`src/rtl/ef_smsdac_pkg.sv`:
```
// rtl/ef_smsdac_pkg.sv - shared mode, FSM and LFSR constants for the mismatch-shaping encoder control
package ef_smsdac_pkg;

    typedef enum logic [1:0] {
        MODE_STATIC = 2'b00,
        MODE_RANDOM = 2'b01,
        MODE_SHAPED = 2'b10,
        MODE_RSVD   = 2'b11
    } mode_e;

    typedef enum logic {
        ST_FLUSH = 1'b0,
        ST_RUN   = 1'b1
    } state_e;

    // x^16 + x^14 + x^13 + x^11 + 1
    localparam logic [15:0] LFSR_TAPS = 16'hB400;

endpackage

```
`src/rtl/ef_smsdac_lfsr.sv`:
```
// rtl/ef_smsdac_lfsr.sv - free-running Fibonacci LFSR with all-zero lock-up guard
module ef_smsdac_lfsr
    import ef_smsdac_pkg::*;
#(
    parameter int             W     = 16,
    parameter logic [W-1:0]   SEED  = 16'hACE1,
    parameter int             OUT_W = 7
) (
    input  logic             clk,
    input  logic             rst,
    output logic [OUT_W-1:0] rnd
);

    localparam logic [W-1:0] TAPS = W'(LFSR_TAPS);

    logic [W-1:0] lfsr_q;
    logic [W-1:0] lfsr_d;

    // A zero state would stick forever, so it is replaced by the seed.
    always_comb begin
        lfsr_d = {lfsr_q[W-2:0], ^(lfsr_q & TAPS)};
        if (lfsr_q == '0) begin
            lfsr_d = SEED;
        end
    end

    always_ff @(posedge clk or posedge rst) begin
        if (rst) begin
            lfsr_q <= SEED;
        end else begin
            lfsr_q <= lfsr_d;
        end
    end

    assign rnd = lfsr_q[OUT_W-1:0];

endmodule

```
`src/rtl/ef_smsdac_mse_ctrl.sv`:
```
// rtl/ef_smsdac_mse_ctrl.sv - mode controller and random-bit scheduler for the segmented mismatch-shaping encoder
module ef_smsdac_mse_ctrl
    import ef_smsdac_pkg::*;
#(
    parameter int                N_SB      = 7,
    parameter int                LFSR_W    = 16,
    parameter logic [LFSR_W-1:0] LFSR_SEED = 16'hACE1,
    parameter int                FLUSH_CYC = 4
) (
    input  logic            clk,
    input  logic            rst,
    input  logic            sample_tick,
    input  logic [1:0]      mode_req,
    input  logic            mode_load,
    output logic [N_SB-1:0] r_out,
    output logic [N_SB-1:0] en_out,
    output logic            sb_rst_b,
    output logic [1:0]      mode_cur,
    output logic            busy
);

    localparam int               CNT_W    = $clog2(FLUSH_CYC);
    localparam logic [CNT_W-1:0] CNT_INIT = CNT_W'(FLUSH_CYC - 1);

    state_e            state_q, state_d;
    logic [CNT_W-1:0]  cnt_q, cnt_d;
    mode_e             mode_q, mode_d;
    mode_e             pend_q, pend_d;
    logic              pend_vld_q, pend_vld_d;
    logic [N_SB-1:0]   r_q, r_d;
    logic [N_SB-1:0]   en_q, en_d;
    logic              sb_rst_b_q, sb_rst_b_d;
    logic [N_SB-1:0]   lfsr_bits;
    logic              apply;
    mode_e             req_mode;

    ef_smsdac_lfsr #(
        .W     (LFSR_W),
        .SEED  (LFSR_SEED),
        .OUT_W (N_SB)
    ) u_lfsr (
        .clk (clk),
        .rst (rst),
        .rnd (lfsr_bits)
    );

    assign req_mode = mode_e'(mode_req);
    assign apply    = (state_q == ST_RUN) && sample_tick && pend_vld_q;

    always_comb begin
        state_d    = state_q;
        cnt_d      = cnt_q;
        mode_d     = mode_q;
        pend_d     = pend_q;
        pend_vld_d = pend_vld_q;
        r_d        = r_q;

        case (state_q)
            ST_FLUSH: begin
                if (cnt_q == '0) begin
                    state_d = ST_RUN;
                end else begin
                    cnt_d = cnt_q - 1'b1;
                end
            end
            ST_RUN: begin
                if (apply) begin
                    mode_d     = pend_q;
                    pend_vld_d = 1'b0;
                    // Shaping must start from a cleared tree state.
                    if (pend_q == MODE_SHAPED && mode_q != MODE_SHAPED) begin
                        state_d = ST_FLUSH;
                        cnt_d   = CNT_INIT;
                    end
                end
            end
            default: begin
                state_d = ST_FLUSH;
                cnt_d   = CNT_INIT;
            end
        endcase

        // A load coincident with an applying tick becomes the next pending request.
        if (mode_load && req_mode != MODE_RSVD) begin
            pend_d     = req_mode;
            pend_vld_d = 1'b1;
        end

        if (state_d == ST_FLUSH) begin
            r_d = '0;
        end else if (state_q == ST_RUN && sample_tick) begin
            r_d = (mode_d != MODE_STATIC) ? lfsr_bits : '0;
        end

        en_d       = (state_d == ST_RUN && mode_d == MODE_SHAPED) ? '1 : '0;
        sb_rst_b_d = (state_d == ST_RUN);
    end

    always_ff @(posedge clk or posedge rst) begin
        if (rst) begin
            state_q    <= ST_FLUSH;
            cnt_q      <= CNT_INIT;
            mode_q     <= MODE_STATIC;
            pend_q     <= MODE_STATIC;
            pend_vld_q <= 1'b0;
            r_q        <= '0;
            en_q       <= '0;
            sb_rst_b_q <= 1'b0;
        end else begin
            state_q    <= state_d;
            cnt_q      <= cnt_d;
            mode_q     <= mode_d;
            pend_q     <= pend_d;
            pend_vld_q <= pend_vld_d;
            r_q        <= r_d;
            en_q       <= en_d;
            sb_rst_b_q <= sb_rst_b_d;
        end
    end

    assign r_out    = r_q;
    assign en_out   = en_q;
    assign sb_rst_b = sb_rst_b_q;
    assign mode_cur = mode_q;
    assign busy     = (state_q == ST_FLUSH) || pend_vld_q;

endmodule

```
`config.mk`:
```
export PLATFORM = asap7
export DESIGN_NAME = ef_smsdac_mse_ctrl
export DESIGN_NICKNAME = d
export VERILOG_FILES = /design/src/rtl/ef_smsdac_pkg.sv /design/src/rtl/ef_smsdac_lfsr.sv /design/src/rtl/ef_smsdac_mse_ctrl.sv
export SDC_FILE = /design/constraint.sdc
export NUM_CORES = 1
export LEC_CHECK = 0
export BUFFER_PORTS_ARGS = -buffer_cell BUFx2_ASAP7_75t_R
export CORE_MARGIN = 2
export CORE_UTILIZATION = 51
export CORNER = BC
export DETAILED_ROUTE_END_ITERATION = 7
export GPL_TIMING_DRIVEN = 0
export HOLD_SLACK_MARGIN = 3.0
export PLACE_DENSITY = 0.75
export RECOVER_POWER = 25
export SYNTH_ARGS = -nofsm -noshare
export SYNTH_HDL_FRONTEND = slang
export SYNTH_SLANG_ARGS = --single-unit
export TNS_END_PERCENT = 5
```
`constraint.sdc`:
```
# times in ps, capacitances in fF
create_clock -name clk -period 155 [get_ports clk]
set_clock_uncertainty 10 [all_clocks]
set_input_delay 31 -clock clk [delete_from_list [all_inputs] [get_ports clk]]
set_output_delay 31 -clock clk [all_outputs]
set_load 10 [all_outputs]
```
==> reports/metrics.yaml <==
status: "finished, violations left"
violations: "negative setup slack"
clockPowerShare_pct: 19.2
fin_nets: 205
cp_max_fo: 5
power_density_nw_per_um2: 48500
hpwlAfterDp_um: 289
maxCapViolations: 0
cp_cell_sequence: "BUFx3 > AO21x1 > OR4x1 > BUFx3 > AO33x2"
ant_nets: 0
die_area_um2: 107
cts_tree: "done"
switching_share_pct: 41.8
clock_latency_ps: 38
routed_wl_um: 415
synth_top_area_share_pct: 59.5
grt_max_degree: 33
drtPass1Iterations: 4
setup_viol: 24
start_kind: "flop"
synth_top_area_cell: "DFFASRHQNx1"
synth.most_common_cell: "DFFASRHQNx1"
maxSlewViolCount: 0
hold_violations: 0
max_freq_mhz: 5600
die_w_um: 10.3
track_usage_pct: 4.75
power_frac_seq_pct: 26.6
h-tree-depth: 2
leakage_nw: 15.0
gp_congestion: 0.501
async_flop_share_pct: 100
grt_pass1_wl_um: 661
slew_headroom_pct: 33.1
synth_cell_types: 26
vias: 1450
cts_max_path_buffers: 2
worstMarginPinSlew_ps: 214
vdd_drop_max_uv: 19700
grt_overflow_total: 0
drtIter0Drc: 33
cp-end-kind: "flop"
worstSetupPathType: "reg2reg"
cts.sinks: 32
worstPathRequired_ps: 179
initial_utilization_pct: 54.8
synth_common_cells: "DFFASRHQNx1, INVx1, NAND2x1"
rsz0062_at_grt: "true"
insertedDiodeCount: 0
syn_to_final_growth_pct: 40.1
yosys_warnings: 1
cts_buffers: 5
netlist_area_um2: 20.4
worst_path_most_repeated_cell: "BUFx3"
setup_ws_ps: -23.6
grt_pass1_vias: 1329
crit_slowest_cell: "DFFASRHQNx1"
intPower_w: 0.000806
fp-row-count: 22
cp_top_family: "flip-flops"
period_minus_slack_ps: 179
period_share_pct: 115
cp.arrival_ps: 203
cts_root_buf: "BUFx2"
wl_per_cell_um: 1.70
synth_area_leaders: "DFFASRHQNx1, INVx1, AO33x2"
synth_cells: 128
final_core_util_pct: 76.8
portBuffers: 22
p_switching_w: 0.000579
ys_ff_latch: 32
min_path_type: "in2reg"
syn_area_per_cell_um2: 0.159
ys.flop_type: "DFFASRHQNx1"
drc_errors: 0
clk_pin_slew_ps: 24
core_area_um2: 37.2
seq_area_frac_synth_pct: 59.5
vias_per_cell: 5.94
ios: 24
cpPeakStageDelay_ps: 49
die_h_um: 10.3
combPwrFrac_pct: 54.2
cp_num_buf_inv: 2
drive_gt1_share_pct: 40.5
dp_slack_ps: -25.2
## per-stage QoR
step           TNS [ps]  hold slack, ps  instances  total power, W  area (µm²)
2_1_floorplan      -202            23.1        159        0.000843        21.8
3_3_place_gp       -401            24.7        225        0.000949        24.6
3_5_place_dp       -435            24.8        225        0.000956        24.6
4_1_cts            -374            12.1        243         0.00134        27.8
5_1_grt            -477            10.9        244         0.00142        28.6
6_report           -370            12.0        244         0.00138        28.6
## placed cells by master (no fill, tap or decap)
cell type	n
OR5x1	1
AOI21x1	1
BUFx6f	19
INVx2	5
AND2x2	1
BUFx2	12
AND3x1	8
XNOR2x2	2
INVx3	1
OAI21x1	2
AND5x2	2
BUFx4f	1
INVx1	23
AND3x4	1
TIEHIx1	32
XOR2x2	1
OR3x1	1
BUFx8	1
BUFx3	15
BUFx12	2
AOI22x1	1
OA211x2	2
NAND2x2	3
AO33x2	7
AND4x1	2
DFFASRHQNx1	32
OA21x2	6
AO21x1	7
NAND2x1	8
OR4x1	1
## metal layers
layer	vias up	wire length, µm	part of all wire [%]	track usage, %
M3	114	202	49	9.21
M7	-	0	0	0
M4	16	51	12	1.78
M1	529	-	-	-
M6	0	0	0	0
M5	2	12	2.9	1.49
M2	789	149	36	10.6
## state kept, by name, summed over array words and instances, names as in the netlist
signal         cells
mode_cur           2
u_lfsr.lfsr_q     16
pend_vld_q         1
sb_rst_b           1
pend_q             2
r_out              7
cnt_q              2
en_out             1
## kinds of logic after synthesis
group / share of synthesized area [%]
buffers and inverters: 10.4
DFF: 59.5
and+or+nand+nor: 12.9
AOI/OAI and AO/OA: 14.6
xor gates and xnor gates: 2.36
other: 0.214
## worst reg2reg max path, stage by stage (launching register included)
cell	delay (ps)
DFFASRHQNx1	49
BUFx3	18
AO21x1	16
OR4x1	34
BUFx3	21
AO33x2	28
## final cells by class
cell class / instances / area, µm²
Inverter: 29 / 1.37
Timing Repair Buffer: 33 / 3.75
Tap cell: 44 / 1.28
Buffer: 9 / 0.962
Fill cell: 165 / 8.63
Tie cell: 32 / 1.40
Clock buffer: 8 / 1.01
Multi-Input combinational cell: 57 / 6.68
Sequential cell: 32 / 12.1
## timing repair
| item | 4_1_cts | 5_1_grt |
|---|---|---|
| endpoints found under the hold margin | 2 | 0 |
| gates resized for setup | 47 | 23 |
| gates cloned | 1 | 0 |
| endpoints found under the setup margin | 37 | 36 |
| pin swaps | 4 | 3 |
| setup buffers | 6 | 1 |
| hold buffers | 3 | 0 |
## power groups by stage
stage | registers, W | logic, W | clock network [W]
after floorplan | 0.000373 | 0.000470 | 0
after global placement | 0.000376 | 0.000573 | 0
after detailed placement | 0.000378 | 0.000578 | 0
after CTS | 0.000367 | 0.000709 | 0.000266
after global routing | 0.000373 | 0.000772 | 0.000275
final | 0.000369 | 0.000750 | 0.000266
## final timing paths
kind                              startpoint                 to  slack [ps]  depth (start not counted)
setup / recovery                  pend_vld_q           r_out[0]         -24                          5
hold / removal                   sample_tick           r_out[2]          12                          3
setup reg to reg                  pend_vld_q           r_out[0]         -24                          5
hold reg to reg            u_lfsr.lfsr_q[11]  u_lfsr.lfsr_q[12]          25                          1
max in group asynchronous                rst   u_lfsr.lfsr_q[6]          29                          2
min in group asynchronous                rst   u_lfsr.lfsr_q[8]          35                          2
Power figures use the tool's default switching activity.
